File: src/rtl/melody_sequencer.sv
// Purpose : plays a fixed 16-entry song ROM as tone codes + beeper enable, with play/pause/stop and optional looping.
// Latency : play sampled in cycle t -> FETCH at t+1 -> tone/tone_en valid from t+2; per-note period beats*BEAT_CYCLES+1.
// Backpr. : none; pause freezes note/gap timing and mutes tone_en, stop aborts to IDLE with top priority.
// Ports   : clk_in, rst_n_in (async active-low); play/pause/stop requests in;
//           tone[4:0], tone_en, note_idx[3:0] registered out; busy (not IDLE), done (1-cycle end-of-song pulse).
module melody_sequencer #(
  parameter int BEAT_CYCLES = 3_000_000,
  parameter int GAP_CYCLES  = 240_000,
  parameter bit LOOP        = 1'b0
) (
  input  logic       clk_in,
  input  logic       rst_n_in,
  input  logic       play,
  input  logic       pause,
  input  logic       stop,
  output logic [4:0] tone,
  output logic       tone_en,
  output logic [3:0] note_idx,
  output logic       busy,
  output logic       done
);

  localparam int CW = 26;
  localparam logic [CW-1:0] BEAT_W   = CW'(BEAT_CYCLES);
  localparam logic [CW-1:0] GAP_W    = CW'(GAP_CYCLES);
  localparam logic [CW-1:0] GAP_LAST = CW'(GAP_CYCLES - 1);

  typedef enum logic [2:0] {
    S_IDLE,
    S_FETCH,
    S_NOTE,
    S_GAP,
    S_DONE
  } state_t;

  state_t        state, state_nxt;
  logic [CW-1:0] cnt, cnt_nxt;
  logic [4:0]    tone_nxt;
  logic          tone_en_nxt;
  logic [3:0]    idx_nxt;

  logic [7:0]    rom_dat;
  logic [4:0]    rom_tone;
  logic [2:0]    rom_beats;
  logic [CW-1:0] note_load;

  // Song ROM: {tone[4:0], beats[2:0]}; beats == 0 marks the end of the song.
  always_comb begin
    rom_dat = 8'h00;
    case (note_idx)
      4'd0:    rom_dat = {5'h01, 3'd1};
      4'd1:    rom_dat = {5'h02, 3'd1};
      4'd2:    rom_dat = {5'h03, 3'd1};
      4'd3:    rom_dat = {5'h00, 3'd1};
      4'd4:    rom_dat = {5'h05, 3'd2};
      4'd5:    rom_dat = {5'h06, 3'd1};
      4'd6:    rom_dat = {5'h11, 3'd2};
      4'd7:    rom_dat = {5'h15, 3'd4};
      default: rom_dat = 8'h00;
    endcase
  end

  assign rom_tone  = rom_dat[7:3];
  assign rom_beats = rom_dat[2:0];

  // NOTE counts down from load to 0 inclusive, so it lasts beats*BEAT-GAP cycles.
  assign note_load = CW'(rom_beats) * BEAT_W - GAP_W - CW'(1);

  always_comb begin
    state_nxt   = state;
    cnt_nxt     = cnt;
    tone_nxt    = tone;
    tone_en_nxt = 1'b0;
    idx_nxt     = note_idx;

    if (stop) begin
      state_nxt = S_IDLE;
      cnt_nxt   = '0;
      tone_nxt  = 5'h00;
      idx_nxt   = 4'd0;
    end else begin
      case (state)
        S_IDLE: begin
          if (play) begin
            state_nxt = S_FETCH;
            idx_nxt   = 4'd0;
          end
        end
        S_FETCH: begin
          if (rom_beats == 3'd0) begin
            state_nxt = S_DONE;
            tone_nxt  = 5'h00;
          end else begin
            state_nxt   = S_NOTE;
            tone_nxt    = rom_tone;
            tone_en_nxt = (rom_tone != 5'h00);
            cnt_nxt     = note_load;
          end
        end
        S_NOTE: begin
          // Paused: counter holds and tone_en stays at its default of 0.
          if (!pause) begin
            if (cnt == '0) begin
              state_nxt = S_GAP;
              cnt_nxt   = GAP_LAST;
            end else begin
              cnt_nxt     = cnt - CW'(1);
              tone_en_nxt = (tone != 5'h00);
            end
          end
        end
        S_GAP: begin
          if (!pause) begin
            if (cnt == '0) begin
              state_nxt = S_FETCH;
              idx_nxt   = note_idx + 4'd1;
            end else begin
              cnt_nxt = cnt - CW'(1);
            end
          end
        end
        S_DONE: begin
          idx_nxt   = 4'd0;
          state_nxt = LOOP ? S_FETCH : S_IDLE;
        end
        default: begin
          state_nxt = S_IDLE;
          tone_nxt  = 5'h00;
          idx_nxt   = 4'd0;
        end
      endcase
    end
  end

  always_ff @(posedge clk_in or negedge rst_n_in) begin
    if (!rst_n_in) begin
      state    <= S_IDLE;
      cnt      <= '0;
      tone     <= 5'h00;
      tone_en  <= 1'b0;
      note_idx <= 4'd0;
    end else begin
      state    <= state_nxt;
      cnt      <= cnt_nxt;
      tone     <= tone_nxt;
      tone_en  <= tone_en_nxt;
      note_idx <= idx_nxt;
    end
  end

  assign busy = (state != S_IDLE);
  assign done = (state == S_DONE);

endmodule
File: config.mk
export PLATFORM = ihp-sg13g2
export DESIGN_NAME = melody_sequencer
export DESIGN_NICKNAME = d
export VERILOG_FILES = /design/src/rtl/melody_sequencer.sv
export SDC_FILE = /design/constraint.sdc
export NUM_CORES = 1
export LEC_CHECK = 0
export BUFFER_PORTS_ARGS = -buffer_cell sg13g2_buf_2
export CORE_MARGIN = 20
export CORE_UTILIZATION = 60
export CTS_CLUSTER_SIZE = 6
export DETAILED_ROUTE_END_ITERATION = 10
export PLACE_DENSITY = 0.85
export SETUP_SLACK_MARGIN = 0.15
export SYNTH_ARGS = -nofsm -noshare
export SYNTH_HDL_FRONTEND = slang
export SYNTH_SLANG_ARGS = --single-unit
File: constraint.sdc
create_clock -name clk_in -period 2.01 [get_ports clk_in]
set_clock_uncertainty 0.05 [all_clocks]
set_input_delay 0.201 -clock clk_in [delete_from_list [all_inputs] [get_ports clk_in]]
set_output_delay 0.201 -clock clk_in [all_outputs]
set_load 0.005 [all_outputs]
==> metrics, run 1 <==
Hold WC Path Type input port to flip-flop; routing usage on Metal4 less than 1%; core region area roughly 6700 µm²; number of setup violations in the final report 0; DRC marker count from the first detailed-route iteration ~220; unrepaired setup endpoints after global routing false; share of final-layout standard cells stronger than drive strength 1 under 10%; buffer depth of the longest clock path 2; library cell with the largest summed area after synthesis sg13g2_dfrbpq_1; slew at the pin closest to its max-slew limit between 0.3 and 0.4 ns; total count of hold-check failures in the final report 0; library cells used by synthesis 32; Inserted Diodes 0; final clock period utilization by the worst path between 80% and 90%; Metal3 usage in global routing about an eighth; number of max-fanout violations in the final report 0; Routed wire per std cell 24.5 µm; final period demand of the worst path 1.72 ns; Nets 340; via density per instance between 6 and 7; kind of critical path flip-flop to flip-flop; standard cell area after detailed placement 4410 µm²; wire length of the first global-routing pass 13400 µm; Synth warnings 1; Cell Chain, Critical Path nor4_2 -> nand3_1 -> or4_1 -> and2_1 -> and4_1 -> nor4_1; Root Driver sg13g2_buf_4; Port Buffers 15; Post-CTS Repair Setup Buffers 0; FMAX ~580 MHz; # clock sinks 38; xor/xnor cell area share of the yosys netlist 0%; placed cell count approximately 320; post-synthesis compound-gate area fraction around 22%; Most Crowded Layer GR Metal2; number of max-cap violations 0; final cell area excluding filler cells 4560 µm²; post-synthesis instance area around 4300 µm²; GRT Resource Usage Total just under 8%; I/O pin cnt 17; largest family of logic cells by synthesized area simple AND/OR/NAND/NOR gates; placer's final routability congestion estimate ~0.50; Worst IR Drop VDD 4.04 mV; ANT nets after route 0; Leakage 153 nW; area overhead of the layout relative to synthesis 7.16%; level count of the clock H-tree 3; floorplan die width 124 µm; sort of element at the start of the critical path flip-flop; sum of routed wire segments on Metal2 3820 µm; highest fanout seen on the critical path 7; placed wire-length estimate 6360 µm; number of register bits inferred by synthesis 38; non-filler instance count after layout between 300 and 400; syn_area_per_cell roughly 14 µm²; net count of the mapped netlist about 310; initial antenna violation count 0; global routing usage on Metal2 19.0%; vias in the first global route 2299; maximum number of pins on one net before global-route repair 9; type of destination of the critical path flip-flop; sequential fraction of the synthesis area a little over two fifths; critical path arrival between 1.5 and 2 ns; multiplexer area fraction after synthesis 0%; Critical-path top delay cell sg13g2_or4_1; result of the run complete, no violations; Vert. Die Dim ~120 µm; # rows 21; drt drc 0; post-synthesis cell count about 300; area fraction of the dominant cell type after synthesis a little over two fifths; clock tree from TritonCTS done; worst-skew pair later-pin latency roughly 0.23 ns; number of tap instances 0; via total after detailed routing roughly 2.3k; clock slew at reported path FFs 0.04 ns; wire length after detailed routing a little over 8000 µm; total CTS buffers 9; quantity of hold-fixing buffers added after cts 0; Hold Slack about 0.11 ns; simple-gate portion of the synthesized area 29.3%; max-slew violation total from the final report 0; Metal4 wire length 501 µm; floorplan die area approximately 15000 µm²; initial standard-cell utilization of the core a little under two thirds; sum of negative setup slack 0 ns; routed wl Metal3 approximately 3900 µm; Synth top cells by count sg13g2_o21ai_1, sg13g2_dfrbpq_1, sg13g2_nor2_1, sg13g2_a21oi_1, sg13g2_nand2_1; Top FF cell, synth sg13g2_dfrbpq_1; Congestion Overflow GR 0; pwr dens a little under 400 nW/µm²; worst rel slew slack a little over four fifths; slowest stage delay, CP around 0.30 ns; number of optimization iterations in the first detailed-route pass 4; dominant cell by count in the synthesized netlist sg13g2_o21ai_1; required time of the critical path just over 2 ns; biggest area contributors in the synthesized netlist sg13g2_dfrbpq_1, sg13g2_o21ai_1, sg13g2_a21oi_1, sg13g2_nor2_1, sg13g2_nor3_1
## cells by family (layout without fill, tap and decap cells)
logic type / after synthesis / after routing
AOI/OAI and AO/OA: 94 / 94
DFF: 38 / 38
buffers and inverters: 29 / 62
other: 1 / 1
and+or+nand+nor: 140 / 140
## worst max-delay path, delay by kind of cell, from the launching register on
kind             cells  cell delay (ns)
DFF                  1             0.24
and+or+nand+nor      6             1.28
## worst paths after layout
check / start / end / slack [ns] / cells past startpoint
max: cnt[16] / cnt[2] / 0.29 / 6
min: stop / cnt[0] / 0.11 / 2
max reg2reg: cnt[16] / cnt[2] / 0.29 / 6
min reg2reg: cnt[23] / cnt[23] / 0.25 / 2
max in group asynchronous: rst_n_in / cnt[9] / 1.23 / 3
min in group asynchronous: rst_n_in / tone[4] / 0.14 / 1
## layout by cell type (no fill, tap or decap), drive strengths merged, types with 4 or more instances in the layout
master,count
nor2,38
nor4,9
a21oi,33
o21ai,44
nand3,9
a221oi,6
buf,47
nor3,19
or2,4
a22oi,7
and2,12
a21o,4
nand2,22
nor2b,8
nand2b,10
inv,15
dfrbpq,38
## repair_timing
action / CTS / global route
hold endpoints to repair: 0 / 0
resized for setup: 0 / 1
setup endpoints to repair: 0 / 3
## state kept, by name, indices dropped and copies added (netlist names)
name / flops
cnt: 26
tone_en: 1
note_idx: 4
state: 3
tone: 4
## stage by stage
| stage | utilization (%) | total power [mW] | worst slack, ns |
|---|---|---|---|
| 6_report | 68.4 | 1.77 | 0.286 |
| 5_1_grt | 68.4 | 1.85 | 0.159 |
| 3_5_place_dp | 66.1 | 1.44 | 0.307 |
| 3_3_place_gp | 66.1 | 1.43 | 0.368 |
| 4_1_cts | 68.2 | 1.77 | 0.298 |
| 2_1_floorplan | - | 1.36 | 0.600 |
## cell type report
class                   count  area (µm²)
clock buffers               9         131
clock inverters             2        10.9
fillers                   328        2110
inverters                  13        70.8
multi-input cells         234        2180
flip-flops and latches     38        1860
tie cells                   1        7.26
repair buffers             38         303
## per-layer routing
| metal | up-vias | part of all wire [%] |
|---|---|---|
| Metal4 | 3 | 6.1 |
| Metal1 | 1163 | - |
| Metal3 | 67 | 47 |
| Metal5 | - | 0.38 |
| Metal2 | 1079 | 46 |
## power breakdown
part | internal [mW] | total [mW] | switching (mW)
logic | 0.113 | 0.316 | 0.202
clock network | 0.167 | 0.336 | 0.169
registers | 1.09 | 1.12 | 0.0323
No activity file was read; power rests on OpenSTA's default activity.
==> inputs of run 2 (changes only) <==
==> constraint.sdc (replaced) <==
create_clock -name clk_in -period 1.8 [get_ports clk_in]
set_clock_uncertainty 0.05 [all_clocks]
set_input_delay 0.18 -clock clk_in [delete_from_list [all_inputs] [get_ports clk_in]]
set_output_delay 0.18 -clock clk_in [all_outputs]
set_load 0.005 [all_outputs]
==> metrics, run 2 (synthesized netlist as in run 1, its figures left out) <==
required time of the critical path roughly 1.8 ns; layout filler cell count approximately 340; type of destination of the critical path flip-flop; GRT Resource Usage Total roughly 7.6%; via density per instance roughly 6.8; total count of hold-check failures in the final report 0; initial standard-cell utilization of the core a little under two thirds; max-slew violation total from the final report 0; area overhead of the layout relative to synthesis 8.14%; commonest cells after routing, fill and taps aside sg13g2_o21ai_1, sg13g2_nor2_1, sg13g2_dfrbpq_1; level count of the clock H-tree 3; number of max-fanout violations in the final report 0; total CTS buffers 9; placer's final routability congestion estimate ~0.5; share of total power in combinational logic about a fifth; max FFs per register 26; maximum number of pins on one net before global-route repair 9; number of max-cap violations 0; Root Driver sg13g2_buf_4; Routed wire per std cell about 24 µm; placed wire-length estimate between 6000 and 7000 µm; initial antenna violation count 0; final clock period utilization by the worst path roughly 88%; largest registers cnt: 26 flops, note_idx: 4 flops, tone: 4 flops; vias in the first global route between 2k and 2.5k; non-filler instance count after layout between 300 and 400; standard cell area after detailed placement about 4400 µm²; number of setup violations in the final report 0; Cell Chain, Critical Path nor3_2 -> nand4_1 -> buf_1 -> or4_1 -> and2_1 -> buf_1 -> o21ai_1 -> a221oi_1; floorplan die width between 100 and 150 µm; DRC marker count from the first detailed-route iteration around 170; multi-input combinational cell area 2180 µm²; highest fanout seen on the critical path 8; cell occurring most often along the worst timing path sg13g2_buf_1; Congestion Overflow GR 0; placed cell count between 300 and 400; sort of element at the start of the critical path flip-flop; slew at the pin closest to its max-slew limit 0.310 ns; core region area approximately 6700 µm²; power consumption 1.99 mW; relative contribution of the clock network to total power 18.4%; drt drc 0; worst rel slew slack about 88%; buffer depth of the longest clock path 2; via total after detailed routing between 2k and 2.5k; I/O pin cnt 17; kind of critical path flip-flop to flip-flop; Hold WC Path Type input port to flip-flop; top register by number of flip-flops cnt; number of tap instances 0; final period demand of the worst path between 1.5 and 2 ns; result of the run complete, no violations; Port Buffers 15; Critical-path top delay cell sg13g2_or4_1; Vert. Die Dim roughly 120 µm; # clock sinks 38; critical path arrival roughly 1.6 ns; Nets around 340; Hold Slack ~0.09 ns; worst-skew pair later-pin latency 0.22 ns; ANT nets after route 0; final cell area excluding filler cells 4600 µm²; clock tree from TritonCTS done; clock slew at reported path FFs around 0.040 ns; slowest stage delay, CP 0.26 ns; fraction of power spent switching nets between 20% and 30%; Worst IR Drop VDD 7.95 mV; Internal Pwr Total 1.54 mW; pwr dens approximately 430 nW/µm²; Leakage around 150 nW; share of final-layout standard cells stronger than drive strength 1 between 10% and 20%; wire length of the first global-routing pass 13500 µm; wire length after detailed routing between 8000 and 9000 µm; # rows 21; sum of negative setup slack 0 ns; unrepaired setup endpoints after global routing false; sequential cell area between 1500 and 2000 µm²; quantity of hold-fixing buffers added after cts 0; most frequent standard cell in the layout excluding fill and tap cells sg13g2_o21ai_1; switching component of the power between 400 and 500 µW; sequential share of power a little over three fifths; number of optimization iterations in the first detailed-route pass 4; floorplan die area 15400 µm²; FMAX 633 MHz; Inserted Diodes 0
==> run 2: cell count changes in the layout (fill, tap and decap cells not counted) <==
cell and change:
sg13g2_nor4_1 +1, sg13g2_buf_2 +5, sg13g2_buf_1 -1, sg13g2_nor4_2 -1, sg13g2_nor3_1 -2, sg13g2_nor3_2 +2
==> run 2: layer usage <==
layer   vias to the layer above  routed length (µm)  GRT usage [%]
Metal5                        -                   3              0
Metal4                        2                 463          0.121
Metal3                       86                3690           11.8
Metal2                     1052                4080           19.2
Metal1                     1168                   -              -
==> run 2: power by group through the flow <==
| stage | clock [mW] | sequential, mW | combinational [mW] |
|---|---|---|---|
| floorplan | 0 | 1.25 | 0.261 |
| global placement | 0 | 1.26 | 0.339 |
| detailed placement | 0 | 1.26 | 0.347 |
| CTS | 0.378 | 1.25 | 0.350 |
| global route | 0.405 | 1.25 | 0.408 |
| finish | 0.366 | 1.25 | 0.369 |
==> run 2: metrics by stage <==
stage | util, % | setup WS (ns)
after CTS | 68.4 | 0.154
after global placement | 66.2 | 0.224
after global routing | 69.0 | 0.132
final | 69.0 | 0.221
after detailed placement | 66.2 | 0.137
after floorplan | - | 0.390
==> run 2: layout make-up <==
| type | instances | area share (%) |
|---|---|---|
| Tie cell | 1 | 0.158 |
| Clock buffer | 9 | 2.84 |
| Multi-Input combinational cell | 234 | 47.4 |
| Sequential cell | 38 | 40.4 |
| Timing Repair Buffer | 42 | 7.41 |
| Clock inverter | 2 | 0.236 |
| Inverter | 13 | 1.54 |
==> run 2: path summary, 6_finish.rpt <==
check / start / end / slack (ns) / cells after the start
worst max-delay path: cnt[0] / cnt[4] / 0.22 / 8
worst min register to register: tone[2] / tone[2] / 0.25 / 2
max in group asynchronous: rst_n_in / cnt[19] / 1.11 / 3
min in group asynchronous: rst_n_in / cnt[5] / 0.16 / 1
worst max register to register: cnt[0] / cnt[4] / 0.22 / 8
worst min-delay path: stop / state[1] / 0.09 / 2
==> run 2: repair_timing <==
action | in CTS | in global routing
pin swaps | 0 | 2
setup endpoints to repair | 2 | 13
gates resized for setup | 1 | 3
cloned | 0 | 0
setup buffers | 0 | 4
endpoints found under the hold margin | 0 | 0
==> run 2: worst max-delay path: cells and delay by family, from the launching register on <==
kind	cells	cell delay [ns]
and+or+nand+nor	4	0.73
buffers and inverters	2	0.27
DFF	1	0.21
AOI/OAI and AO/OA	2	0.17
==> inputs of run 3 (changes only) <==
--- a/config.mk
+++ b/config.mk
@@ -11,6 +11,7 @@
 export CTS_CLUSTER_SIZE = 6
 export DETAILED_ROUTE_END_ITERATION = 10
 export PLACE_DENSITY = 0.85
+export REMOVE_ABC_BUFFERS = 1
 export SETUP_SLACK_MARGIN = 0.15
 export SYNTH_ARGS = -nofsm -noshare
 export SYNTH_HDL_FRONTEND = slang
==> metrics, run 3 (synthesized netlist as in run 1, its figures left out) <==
wire length of the first global-routing pass roughly 13000 µm; Routed wire per std cell 24.2 µm; sequential share of power 62.8%; largest registers cnt: 26 flops, note_idx: 4 flops, tone: 4 flops; worst min-delay path startpoint stop; non-filler instance count after layout 338; required time of the critical path ~1.9 ns; number of optimization iterations in the first detailed-route pass 4; number of max-cap violations 0; total count of hold-check failures in the final report 0; maximum number of pins on one net before global-route repair 9; worst rel slew slack a little under 90%; final period demand of the worst path approximately 1.6 ns; Cell Chain, Critical Path nor3_1 -> nand4_1 -> buf_1 -> buf_1 -> nor4_2 -> buf_2 -> nor3_1 -> o21ai_1 -> o21ai_1; Vert. Die Dim roughly 120 µm; share of total power in combinational logic between 10% and 20%; clock slew at reported path FFs 0.04 ns; routed wl Metal3 around 3700 µm; number of max-fanout violations in the final report 0; slack of the worst reg-to-reg path about 0.22 ns; quantity of hold-fixing buffers added after cts 0; Metal4 wire length 480 µm; Nets approximately 340; # clock sinks 38; commonest cells after routing, fill and taps aside sg13g2_o21ai_1, sg13g2_nor2_1, sg13g2_dfrbpq_1; Congestion Overflow GR 0; number of cells on the worst hold path 2; worst path bufs/invs 3; sum of negative setup slack 0 ns; worst-skew pair later-pin latency about 0.23 ns; Hold WC Path Type input port to flip-flop; total CTS buffers 9; slowest stage delay, CP 0.21 ns; floorplan die area 15400 µm²; GRT Resource Usage Total 7.57%; I/O pin cnt 17; Reg2Reg Launch Point cnt[3]; sort of element at the start of the critical path flip-flop; placed wire-length estimate approximately 6300 µm; unrepaired setup endpoints after global routing false; floorplan die width around 120 µm; DRC marker count from the first detailed-route iteration between 150 and 200; fraction of power spent switching nets a little under a quarter; pwr dens around 430 nW/µm²; Hold Slack 0.0610 ns; wire length after detailed routing 8170 µm; number of setup violations in the final report 0; drt drc 0; endpoint of the lowest-slack register-to-register path cnt[6]; relative contribution of the clock network to total power 18.7%; Root Driver sg13g2_buf_4; final clock period utilization by the worst path 88.0%; top register by number of flip-flops cnt; FMAX between 600 and 700 MHz; ANT nets after route 0; kind of critical path flip-flop to flip-flop; buffer depth of the longest clock path 2; placer's final routability congestion estimate approximately 0.48; initial antenna violation count 0; capture endpoint of the worst hold path cnt[11]; sum of routed wire segments on Metal2 about 4000 µm; Inserted Diodes 0; most frequent standard cell in the layout excluding fill and tap cells sg13g2_o21ai_1; Critical-path top delay cell sg13g2_nor3_1; initial standard-cell utilization of the core a little under two thirds; max-slew violation total from the final report 0; Leakage 152 nW; core region area 6670 µm²; worst reg-to-reg path cell count 9; vias in the first global route 2308; level count of the clock H-tree 3; max FFs per register 26; switching component of the power around 450 µW; clock tree from TritonCTS done; Worst IR Drop VDD 6.10 mV; Port Buffers 15; placed cell count roughly 320; Internal Pwr Total 1.54 mW; share of final-layout standard cells stronger than drive strength 1 11.2%; family with the most delay on the worst path simple AND/OR/NAND/NOR gates; via density per instance 6.81; critical path arrival between 1.5 and 2 ns; area overhead of the layout relative to synthesis 8.40%; slew at the pin closest to its max-slew limit roughly 0.34 ns; result of the run complete, no violations; highest fanout seen on the critical path 6; type of destination of the critical path flip-flop; # rows 21; layout filler cell count 325; number of tap instances 0; via total after detailed routing approximately 2.3k
[run 3: changes by cell type in the layout (fill, tap and decap cells not counted)]
cell           before  now
sg13g2_buf_2       20   18
sg13g2_and2_1      12   11
sg13g2_and2_2       0    1
sg13g2_buf_8        0    1
sg13g2_nor3_1      16   17
sg13g2_nor3_2       3    2
sg13g2_nor4_1       7    6
sg13g2_nor4_2       2    3
[run 3: area by class of cell]
cell class / instances / area (µm²) / area share, %
Clock buffer: 9 / 131 / 2.83
Sequential cell: 38 / 1860 / 40.3
Multi-Input combinational cell: 234 / 2190 / 47.4
Tie cell: 1 / 7.26 / 0.157
Timing Repair Buffer: 41 / 347 / 7.51
Inverter: 13 / 70.8 / 1.53
Clock inverter: 2 / 10.9 / 0.236
[run 3: stage by stage]
| step | setup slack [ns] | area (µm²) | power, mW | util [%] |
|---|---|---|---|---|
| floorplan | 0.0105 | 4110 | 1.49 | - |
| global placement | 0.246 | 4430 | 1.60 | 66.4 |
| detailed placement | 0.182 | 4430 | 1.61 | 66.4 |
| CTS | 0.180 | 4570 | 1.98 | 68.5 |
| global route | 0.159 | 4610 | 2.07 | 69.2 |
| finish | 0.216 | 4610 | 1.99 | 69.2 |
[run 3: repair_timing]
item                                    4_1_cts  5_1_grt
setup buffers                                 0        3
resized for setup                             0        4
endpoints found under the setup margin        0       12
[run 3: worst max-delay path by stage]
stage,start,endpoint,slack [ns],depth (start not counted)
6_report,cnt[3],cnt[6],0.22,9
5_1_grt,cnt[13],cnt[4],0.16,7
4_1_cts,cnt[3],note_idx[2],0.18,8
3_5_place_dp,cnt[3],note_idx[2],0.18,8
3_3_place_gp,cnt[3],note_idx[2],0.25,8
2_1_floorplan,cnt[0],cnt[2],0.01,6
[run 3: layer usage]
layer	track usage [%]	part of all wire, %
Metal5	0	0
Metal4	0.454	5.9
Metal3	12.3	45
Metal2	18.4	49
[run 3: power groups by stage]
| stage | logic [mW] | registers [mW] | clock network (mW) |
|---|---|---|---|
| floorplan | 0.237 | 1.26 | 0 |
| global placement | 0.343 | 1.26 | 0 |
| detailed placement | 0.350 | 1.26 | 0 |
| CTS | 0.352 | 1.25 | 0.379 |
| global route | 0.405 | 1.25 | 0.413 |
| finish | 0.368 | 1.25 | 0.372 |
